<file path="src/rtl/mdr_mem_ctrl.sv">
// Memory data register with a req/ack transaction controller.
// Handles byte/half/word lane steering, extension and wait timeout.
module mdr_mem_ctrl #(
  parameter int DATA_WIDTH = 32,
  parameter int TIMEOUT    = 15,
  parameter int OFF_W      = $clog2(DATA_WIDTH/8)
) (
  input  logic                    clock,
  input  logic                    clear,
  input  logic [DATA_WIDTH-1:0]   bus_in,
  input  logic                    mdr_in,
  input  logic                    mdr_out,
  output logic [DATA_WIDTH-1:0]   bus_out,
  output logic                    bus_out_en,
  input  logic                    mem_read,
  input  logic                    mem_write,
  input  logic [1:0]              size,
  input  logic                    sign_ext,
  input  logic [OFF_W-1:0]        byte_off,
  output logic                    mem_req,
  output logic                    mem_we,
  output logic [DATA_WIDTH-1:0]   mem_wdata,
  output logic [DATA_WIDTH/8-1:0] mem_be,
  input  logic [DATA_WIDTH-1:0]   mem_rdata,
  input  logic                    mem_ack,
  output logic                    busy,
  output logic                    done,
  output logic                    error
);

  localparam int NB = DATA_WIDTH/8;

  typedef enum logic [1:0] {
    IDLE,
    RD,
    WR
  } state_t;

  state_t state, state_n;

  logic [DATA_WIDTH-1:0] mdr_q, mdr_n;
  logic [7:0]            cnt, cnt_n;
  logic [1:0]            size_q, size_n;
  logic                  sext_q, sext_n;
  logic [OFF_W-1:0]      off_q, off_n;
  logic                  done_q, done_n;
  logic                  error_q, error_n;

  logic                  start_ok;
  logic [NB-1:0]         be_base;
  logic [NB-1:0]         lane_be;
  logic [DATA_WIDTH-1:0] dmask;
  logic [OFF_W+2:0]      shamt;
  logic [DATA_WIDTH-1:0] rsh;
  logic [DATA_WIDTH-1:0] rd_val;
  logic                  sbit;

  always_comb begin
    start_ok = 1'b0;
    unique case (1'b1)
      (size == 2'b00): start_ok = 1'b1;
      (size == 2'b01): start_ok = ~byte_off[0];
      (size == 2'b10): start_ok = (byte_off == '0);
      default:         start_ok = 1'b0;
    endcase
  end

  // Lane geometry follows the latched access, so it is stable while busy.
  always_comb begin
    be_base = '1;
    unique case (1'b1)
      (size_q == 2'b00): be_base = NB'(1);
      (size_q == 2'b01): be_base = NB'(3);
      default:           be_base = '1;
    endcase
  end

  always_comb begin
    dmask = '0;
    for (int b = 0; b < NB; b++) begin
      dmask[8*b +: 8] = {8{be_base[b]}};
    end
  end

  assign shamt   = {off_q, 3'b000};
  assign lane_be = be_base << off_q;
  assign rsh     = mem_rdata >> shamt;

  always_comb begin
    sbit = 1'b0;
    unique case (1'b1)
      (size_q == 2'b00): sbit = rsh[7];
      (size_q == 2'b01): sbit = rsh[15];
      default:           sbit = rsh[DATA_WIDTH-1];
    endcase
  end

  always_comb begin
    rd_val = rsh & dmask;
    if (sext_q && sbit) begin
      rd_val = rd_val | ~dmask;
    end
  end

  always_comb begin
    state_n = state;
    mdr_n   = mdr_q;
    cnt_n   = cnt;
    size_n  = size_q;
    sext_n  = sext_q;
    off_n   = off_q;
    done_n  = 1'b0;
    error_n = 1'b0;
    unique case (state)
      IDLE: begin
        if (mdr_in) begin
          mdr_n = bus_in;
        end
        if (mem_read && mem_write) begin
          error_n = 1'b1;
        end else if (mem_read || mem_write) begin
          if (!start_ok) begin
            error_n = 1'b1;
          end else begin
            state_n = mem_read ? RD : WR;
            size_n  = size;
            sext_n  = sign_ext;
            off_n   = byte_off;
            cnt_n   = '0;
          end
        end
      end
      RD, WR: begin
        // A late ack still wins over the timeout on the same edge.
        if (mem_ack) begin
          state_n = IDLE;
          done_n  = 1'b1;
          if (state == RD) begin
            mdr_n = rd_val;
          end
        end else if (cnt == 8'(TIMEOUT)) begin
          state_n = IDLE;
          error_n = 1'b1;
        end else begin
          cnt_n = cnt + 8'd1;
        end
      end
      default: state_n = IDLE;
    endcase
  end

  always_ff @(posedge clock or posedge clear) begin
    if (clear) begin
      state   <= IDLE;
      mdr_q   <= '0;
      cnt     <= '0;
      size_q  <= '0;
      sext_q  <= 1'b0;
      off_q   <= '0;
      done_q  <= 1'b0;
      error_q <= 1'b0;
    end else begin
      state   <= state_n;
      mdr_q   <= mdr_n;
      cnt     <= cnt_n;
      size_q  <= size_n;
      sext_q  <= sext_n;
      off_q   <= off_n;
      done_q  <= done_n;
      error_q <= error_n;
    end
  end

  assign bus_out    = mdr_q;
  assign bus_out_en = mdr_out;
  assign busy       = (state != IDLE);
  assign mem_req    = (state != IDLE);
  assign mem_we     = (state == WR);
  assign mem_be     = (state == WR) ? lane_be : '0;
  assign mem_wdata  = (mdr_q & dmask) << shamt;
  assign done       = done_q;
  assign error      = error_q;

endmodule

</file>
<file path="config.mk">
export PLATFORM = ihp-sg13g2
export DESIGN_NAME = mdr_mem_ctrl
export DESIGN_NICKNAME = d
export VERILOG_FILES = /design/src/rtl/mdr_mem_ctrl.sv
export SDC_FILE = /design/constraint.sdc
export NUM_CORES = 1
export LEC_CHECK = 0
export BUFFER_PORTS_ARGS = -buffer_cell sg13g2_buf_1
export CORE_ASPECT_RATIO = 0.9
export CORE_MARGIN = 20
export CORE_UTILIZATION = 53
export CTS_BUF_LIST = sg13g2_buf_8
export DETAILED_ROUTE_END_ITERATION = 7
export PLACE_DENSITY = 0.9
export SETUP_SLACK_MARGIN = 0.2
export SLEW_MARGIN = 25
export SYNTH_ARGS = -nofsm -noshare
export SYNTH_HDL_FRONTEND = slang
export SYNTH_SLANG_ARGS = --single-unit
</file>
<file path="constraint.sdc">
create_clock -name clock -period 1.6 [get_ports clock]
set_input_delay 0.16 -clock clock [delete_from_list [all_inputs] [get_ports clock]]
set_output_delay 0.16 -clock clock [all_outputs]
set_load 0.05 [all_outputs]
</file>
==> impl_metrics.toml, run 1 <==
[floorplan]
start_util = 0.562
die_w_um = 160
rows = 27
nWellTaps = 0
io_pins = 150
die_h_um = 148
core_um2 = 12200
die_area_um2 = 23700

[critical_path]
cp_max_fo = 8
reg2regPathDepth = 7
cp.required_ps = 1440
cp.arrival_ps = 1180
critical_path_class = "reg2out"
reg2reg_to = "bus_out[11]"
crit_start = "off_q[1]"
timing.rr.start = "off_q[1]"
cp-start-kind = "flip-flop"
setup.worst_path.end = "mem_wdata[17]"
r2r_slack_ps = 310
endpoint_kind = "output port"

[detailed_routing]
drc = 0
wirelength_mm = 20.2
first_iter_violations = 481
num_vias = 4397
wl_per_cell_um = 30.7
viasPerCell = 6.67
first_pass_iters = 5
antenna_left = 0

[power_and_ir_drop]
p_clk_frac = 0.113
combPwrFrac = 0.526
p_seq_frac = 0.361
netSwitchingFraction = 0.436
p_switching_mw = 2.88
power_leakage_nw = 304
vdd.ir_drop.worst_uv = 14000
cell_internal_pwr_mw = 3.72
power.density_nw_per_um2 = 791

[synthesis]
syn-num-nets = 547
seq_area_frac_synth = 0.349
ys_warn_count = 1
ys_seq_elements = 49
avgSynthCellArea_um2 = 14.6
ys_types = 37
synth_comb_area_leader = "simple AND/OR/NAND/NOR gates"
synthMuxAreaShare = 0.0899
synth-compound-area-share = 0.208
synthXorXnorAreaFrac = 0.0169
synthSimpleGateAreaFrac = 0.233
netlist_instances = 471
syn_area_um2 = 6890

[clocking]
clk_path_buf_depth = 2
cts_buffers = 9
htreeDepth = 3
cts_sinks = 49
cts.clk_slew.worst_paths_ps = 30
root_buffer = "buf_8"
clk_latency_ps = 180
cts_tree = "built"

[timing]
relSlewSlack = 0.876
fin_setup_tns_ps = 0
slew_violations = 0
finClkSkew_ps = 4.21
whs_ps = 190
drv_fanout = 0
period_minus_slack_ps = 1340
setup_viol_count_final = 0
fmax_ghz = 0.746
setup_ws_ps = 260
grt_setup_unrepaired = "true"
hold_viol_final = 0
fin_crit_sh = 0.838
worst_pin_slew_ps = 312

[layout]
multi_input_comb_area_um2 = 3780
antenna_cells = 0
seq_area_um2 = 2410
fin_nets = 730
drive_gt1_frac = 0.120
syn_to_final_growth_pct = 21.3
nFillCells = 573

[global_route]
grt_use_total = 0.112
overflow = 0
antenna_found_initial = 0
grt_pass1_vias = 4219
grt_pass1_wl_mm = 29.7
grt_max_degree = 9

[hold_path]
hp-class = "in2reg"
hold_path_depth = 2

[place]
gp_congestion = 0.590
port_buffers = 147
post-place-ws_ps = 211
dp_hpwl_mm = 16.6

[job]
max_cap_violations = 0

[run_status]
status = "completed"
## sequential cells by signal, summed over array words and instances, names as in the netlist
signal and flops:
bus_out 32, done 1, sext_q 1, off_q 2, size_q 2, error 1
cnt 8, state 2
## through the flow
step	total power, mW	std cells	utilization	instance area, µm²
finish	6.61	659	0.682	8360
global route	6.87	659	0.682	8360
CTS	6.50	649	0.674	8260
detailed placement	5.67	632	0.648	7940
global placement	5.58	632	0.648	7940
floorplan	4.80	471	-	6890
## cell usage after synthesis (all sizes together)
library cell,instances,area (µm²)
nand3,18,163
o21ai,34,308
a221oi,3,43.5
xnor2,6,87.1
or4,1,14.5
nor2,23,181
a21oi,46,428
or3,1,12.7
a22oi,47,510
nand2b,19,178
mux2,32,581
and2,28,254
nand2,42,305
or2,12,114
dfrbpq,49,2400
xor2,2,29.0
nor2b,13,122
and4,1,14.5
mux4,1,38.1
nor4,6,120
nor3,6,68.9
inv,17,92.5
nand4,2,21.8
a21o,11,140
buf,48,621
nand3b,3,38.1
## per-layer routing
layer	wire length, µm	track usage	share of wire	up-vias
Metal2	9160	0.274	0.45	2031
Metal3	9050	0.175	0.45	294
Metal5	72	0	0.0036	-
Metal1	-	-	-	2066
Metal4	1920	0.0105	0.095	6
## power groups by stage
stage | Clock [mW] | Combinational (mW) | Sequential [mW]
2_1_floorplan | 0 | 2.08 | 2.72
3_3_place_gp | 0 | 3.21 | 2.37
3_5_place_dp | 0 | 3.28 | 2.39
4_1_cts | 0.754 | 3.37 | 2.38
5_1_grt | 0.796 | 3.66 | 2.42
6_report | 0.750 | 3.47 | 2.38
## final cells by class
type / instances / area share
Clock inverter: 7 / 0.00456
Sequential cell: 49 / 0.288
Multi-Input combinational cell: 357 / 0.453
Inverter: 17 / 0.0113
Clock buffer: 9 / 0.0254
Timing Repair Buffer: 220 / 0.218
## cells in the final DEF (no fill, tap or decap), drive strengths merged, types with 2 or more instances in the layout
cell type  netlist  layout
a22oi           47      47
buf             48     229
nor2            23      23
xnor2            6       6
xor2             2       2
nand3           18      18
nand2           42      42
nor3             6       6
a21o            11      11
and2            28      28
nand4            2       2
inv             17      24
a21oi           46      46
o21ai           34      34
or2             12      12
nand2b          19      19
mux2            32      32
nor4             6       6
nand3b           3       3
a221oi           3       3
dfrbpq          49      49
nor2b           13      13
## critical path: stages (launching register included)
cell	delay (ps)
dfrbpq_2	220
buf_2	120
buf_2	120
buf_2	130
a22oi_1	90
o21ai_1	180
buf_8	140
## cell families (layout without fill, tap and decap cells)
kind of cell,count (synthesis),count (layout)
DFF,49,49
xor gates and xnor gates,8,8
and+or+nand+nor,175,175
muxes,33,33
AOI/OAI and AO/OA,141,141
buffers and inverters,65,253
## worst min path at each step
stage,start,to
floorplan,byte_off[1],off_q[1]
detailed placement,bus_out[26],bus_out[26]
finish,sign_ext,sext_q
CTS,bus_in[5],bus_out[5]
global route,bus_in[5],bus_out[5]
global placement,bus_out[26],bus_out[26]
## what timing repair did
action / CTS / global route
endpoints found under the setup margin: 30 / 40
hold buffers: 0 / 0
setup buffers: 1 / 10
gates resized for setup: 27 / 14
pin swaps: 1 / 4
cloned: 0 / 0
Note: power is estimated with default switching activity, not from simulation.
==> inputs of run 2 (changes only) <==
Settings changed: CORE_UTILIZATION 53 to 48, PLACE_DENSITY 0.9 to 0.86.
Clock period 1.6 ns to 1.2 ns, I/O delays scaled along.
==> run 2 against run 1 <==
Effect of this change: the run now ends with negative setup slack unresolved; first-iteration DRC count is 77% higher; register-to-register slack worse by 380 ps; flip-flop and latch count stayed put; non-clock buffer count is 89 higher; critical path depth is 2 higher; final area is 30% higher.
==> impl_metrics.toml, run 2 (synthesis results as in run 1) <==
[run_status]
status = "finished, violations left"
violations = "negative setup slack"

[layout]
multi_input_comb_area_um2 = 4050
nFillCells = 451
syn_to_final_growth_pct = 57.3
fin_nets = 819
seq_area_um2 = 2430
largest_reg_flops = 32
finish.utilization = 0.786
mostFrequentLayoutCells = "190 x buf_1, 81 x buf_8, 47 x a22oi_1"
layout_commonest_cell = "buf_1"
drive_gt1_frac = 0.301
antenna_cells = 0

[clocking]
cts_buffers = 9
clk_latency_ps = 180
htreeDepth = 3
hold_buffers = 0
root_buffer = "buf_8"
cts_sinks = 49
cts_tree = "built"
cts.clk_slew.worst_paths_ps = 40
clk_path_buf_depth = 2

[floorplan]
rows = 29
io_pins = 150
start_util = 0.500
nWellTaps = 0
die_area_um2 = 25500
die_w_um = 166
die_h_um = 154
core_um2 = 13800

[detailed_routing]
routed-wl-metal4_mm = 5.57
drt-metal2-wl_mm = 13.2
wl_per_cell_um = 41.8
antenna_left = 0
first_pass_iters = 5
viasPerCell = 7.70
drc = 0
first_iter_violations = 851
wirelength_mm = 31.2
metal3_length_mm = 12.0
num_vias = 5756

[timing]
worst_pin_slew_ps = 303
hold_viol_final = 0
grt_setup_unrepaired = "true"
setup_ws_ps = -184
period_minus_slack_ps = 1380
setup_viol_count_final = 42
fin_crit_sh = 1.15
finClkSkew_ps = 4.90
fin_setup_tns_ps = -1620
slew_violations = 0
relSlewSlack = 0.879
drv_fanout = 0
fmax_ghz = 0.722

[critical_path]
cp.required_ps = 1080
reg2regPathDepth = 7
setup.worst_path.end = "mem_wdata[24]"
cp_max_fo = 6
reg2reg_to = "bus_out[14]"
r2r_slack_ps = -70
cp.arrival_ps = 1260
endpoint_kind = "output port"
timing.rr.start = "off_q[1]"
crit_start = "off_q[0]"
cp-start-kind = "flip-flop"
critical_path_class = "reg2out"

[global_route]
grt_use_total = 0.131
grt_pass1_vias = 4861
antenna_found_initial = 0
grt_pass1_wl_mm = 37.7
grt_max_degree = 9
overflow = 0

[place]
dp_hpwl_mm = 17.4
port_buffers = 147
gp_congestion = 0.560

[job]
max_cap_violations = 0

[power_and_ir_drop]
vdd.ir_drop.worst_uv = 31500
power.density_nw_per_um2 = 1060
power_leakage_nw = 326

[hold_path]
hp-class = "in2reg"
-- run 2: cell types whose count changed in the layout (fill, tap and decap cells not counted), moves of 9 or more --
cell and change:
a21oi_1 -24, nor2b_2 +9, a21oi_2 +24, buf_8 +63, nor2_1 -10, dfrbpq_2 +12, buf_16 +12, nor2b_1 -9
dfrbpq_1 -12, nor2_2 +10, buf_1 +14
-- run 2: metrics by stage --
step           setup slack [ps]  power (mW)  instances  hold WS [ps]  instance area [µm²]
3_3_place_gp               59.7        8.39        646           240                 8710
4_1_cts                   -6.00        10.1        700           134                 9740
6_report                   -184        11.5        748           158                10800
5_1_grt                    -186        11.7        748           140                10800
3_5_place_dp              -7.08        8.52        646           240                 8710
2_1_floorplan               125        6.76        471           249                 7220
-- run 2: worst max-delay path, cell delays in order (launching register included) --
cell	delay [ps]
dfrbpq_2	250
buf_8	120
buf_1	100
buf_8	90
nor2b_2	30
a22oi_1	150
nand2b_1	130
o21ai_1	90
buf_8	120
-- run 2: worst min path at each step --
stage | slack, ps | end | cells past startpoint | startpoint
2_1_floorplan | 250 | sext_q | 1 | sign_ext
3_3_place_gp | 240 | bus_out_en | 0 | mdr_out
3_5_place_dp | 240 | bus_out_en | 0 | mdr_out
4_1_cts | 130 | bus_out[2] | 3 | bus_in[2]
5_1_grt | 140 | sext_q | 2 | sign_ext
6_report | 160 | size_q[0] | 2 | size[0]
-- run 2: layer usage --
layer	vias to the layer above	GRT usage	part of all wire
Metal3	758	0.182	0.39
Metal5	-	0	0.015
Metal2	2694	0.336	0.42
Metal4	64	0.0311	0.18
Metal1	2240	-	-
-- run 2: what timing repair did --
action | in CTS | in global routing
pin swaps | 29 | 55
setup buffers | 38 | 48
setup endpoints to repair | 75 | 86
resized for setup | 89 | 89
-- run 2: report_power, final --
part	internal (mW)	switching (mW)	total, mW
Combinational	3.18	3.97	7.14
Clock	0.571	0.493	1.06
Sequential	2.83	0.458	3.29
-- run 2: cell type report --
cell class / count / area share
multi-input combinational: 357 / 0.374
inverter: 17 / 0.0111
sequential: 49 / 0.224
timing repair buffer: 309 / 0.368
clock inverter: 7 / 0.00352
clock buffer: 9 / 0.0196
==> inputs of run 3 (changes only) <==
Settings changed: SKIP_CTS_REPAIR_TIMING set to 1.
==> run 3 against run 2 <==
Effect of this change: the run still ends with negative setup slack unresolved; cell count shrank 3.5%; final area shrank 8.1%; clock power is essentially flat; count of clock-buffer cells in the layout is the same; worst setup slack gained 40 ps; non-clock buffer count shrank 26; register-to-register slack lost 70 ps; total power shrank 7.6%; highest routed layer unchanged.
==> impl_metrics.toml, run 3 (synthesis results as in run 1) <==
[run_status]
status = "finished, violations left"
violations = "negative setup slack"

[timing]
finClkSkew_ps = 3.49
setup_ws_ps = -144
setup_viol_count_final = 30
period_minus_slack_ps = 1340
grt_setup_unrepaired = "true"
hold_viol_final = 0
fin_crit_sh = 1.12
fmax_ghz = 0.744
relSlewSlack = 0.894
worst_pin_slew_ps = 265
drv_fanout = 0
fin_setup_tns_ps = -1900
slew_violations = 0

[place]
post_dp_cell_area_um2 = 8710
gp_congestion = 0.560
post-place-ws_ps = -7.08
dp_hpwl_mm = 17.4
port_buffers = 147

[floorplan]
rows = 29
die_h_um = 154
die_w_um = 166
io_pins = 150
start_util = 0.500
die_area_um2 = 25500
nWellTaps = 0
core_um2 = 13800

[detailed_routing]
first_pass_iters = 5
wl_per_cell_um = 36.0
viasPerCell = 7.24
wirelength_mm = 26.0
routed-wl-metal4_mm = 3.95
metal3_length_mm = 10.4
first_iter_violations = 580
drc = 0
drt-metal2-wl_mm = 11.5
num_vias = 5224
highest_layer = "Metal5"
antenna_left = 0

[clocking]
cts_buffers = 9
root_buffer = "buf_8"
htreeDepth = 3
cts_tree = "built"
clk_latency_ps = 180
clk_path_buf_depth = 2
cts.clk_slew.worst_paths_ps = 30
cts_sinks = 49

[critical_path]
path_cells = "buf_8 > buf_1 > buf_2 > buf_8 > mux2_1 > a22oi_1 > nand2_1 > a21o_1"
cp.required_ps = 1260
cp_max_fo = 8
endpoint_kind = "flip-flop"
critical-path-slowest-cell = "dfrbpq_2"
crit_path_frequent_cell = "buf_8"
cp-start-kind = "flip-flop"
critical_path_class = "reg2reg"
critPathMaxStageDelay_ps = 210
cp.arrival_ps = 1400
r2r_slack_ps = -140

[layout]
drive_gt1_frac = 0.238
largest_reg_flops = 32
mostFrequentLayoutCells = "191 x buf_1, 73 x buf_8, 47 x a22oi_1, 40 x nand2_1, 36 x dfrbpq_1"
finish.utilization = 0.722
syn_to_final_growth_pct = 44.5
antenna_cells = 0
nFillCells = 535
fin_area_um2 = 9950
layout_commonest_cell = "buf_1"
fin_nets = 793

[global_route]
grt_max_degree = 9
grt_pass1_vias = 4359
overflow = 0
grt_use_total = 0.109
grt_pass1_wl_mm = 31.8
antenna_found_initial = 0

[power_and_ir_drop]
power.density_nw_per_um2 = 1070
vdd.ir_drop.worst_uv = 23700
power_leakage_nw = 353

[hold_path]
hp-class = "in2reg"

[job]
max_cap_violations = 0
-- run 3: cell count changes in the layout (fill, tap and decap cells not counted), moves of 6 or more --
cell     previous run  this run
a21oi_1            20        33
buf_2              26        18
a21oi_2            26        13
buf_16             12         1
nand2_1            34        40
nand2_2             8         2
buf_8              81        73
-- run 3: layout make-up --
cell class / instances / area [µm²] / share of cell area
multi-input cells: 357 / 3930 / 0.395
repair buffers: 283 / 3240 / 0.325
flip-flops and latches: 49 / 2420 / 0.244
clock buffers: 9 / 212 / 0.0213
inverters: 17 / 109 / 0.0109
clock inverters: 7 / 38.1 / 0.00383
-- run 3: final timing paths --
path	from	end	depth (start not counted)
min in group asynchronous	clear	bus_out[31]	2
max reg2reg	off_q[1]	bus_out[8]	8
max	off_q[1]	bus_out[8]	8
min reg2reg	bus_out[26]	bus_out[26]	2
max in group asynchronous	clear	bus_out[10]	4
min	sign_ext	sext_q	2
-- run 3: per-layer routing --
metal | vias to the layer above | global-route usage
Metal4 | 20 | 0.0116
Metal3 | 573 | 0.158
Metal2 | 2447 | 0.284
Metal5 | - | 0.000682
Metal1 | 2184 | -
-- run 3: where the power goes --
group	total (mW)	switching, mW	internal, mW
registers	3.24	0.409	2.83
clock network	1.03	0.460	0.570
logic	6.36	3.63	2.73
-- run 3: worst max-delay path, delay by kind of cell (launching register included) --
kind                   cells  cell delay, ps
buffers and inverters      4             410
AO/OA/AOI/OAI              2             270
flip-flops                 1             210
multiplexers               1             180
AND/OR/NAND/NOR            1             140
-- run 3: per-stage QoR --
step	total power [mW]	hold slack [ps]	std cells
after floorplan	6.76	249	471
after global placement	8.39	240	646
after detailed placement	8.52	240	646
after CTS	9.55	134	662
after global routing	10.9	126	722
final	10.6	143	722
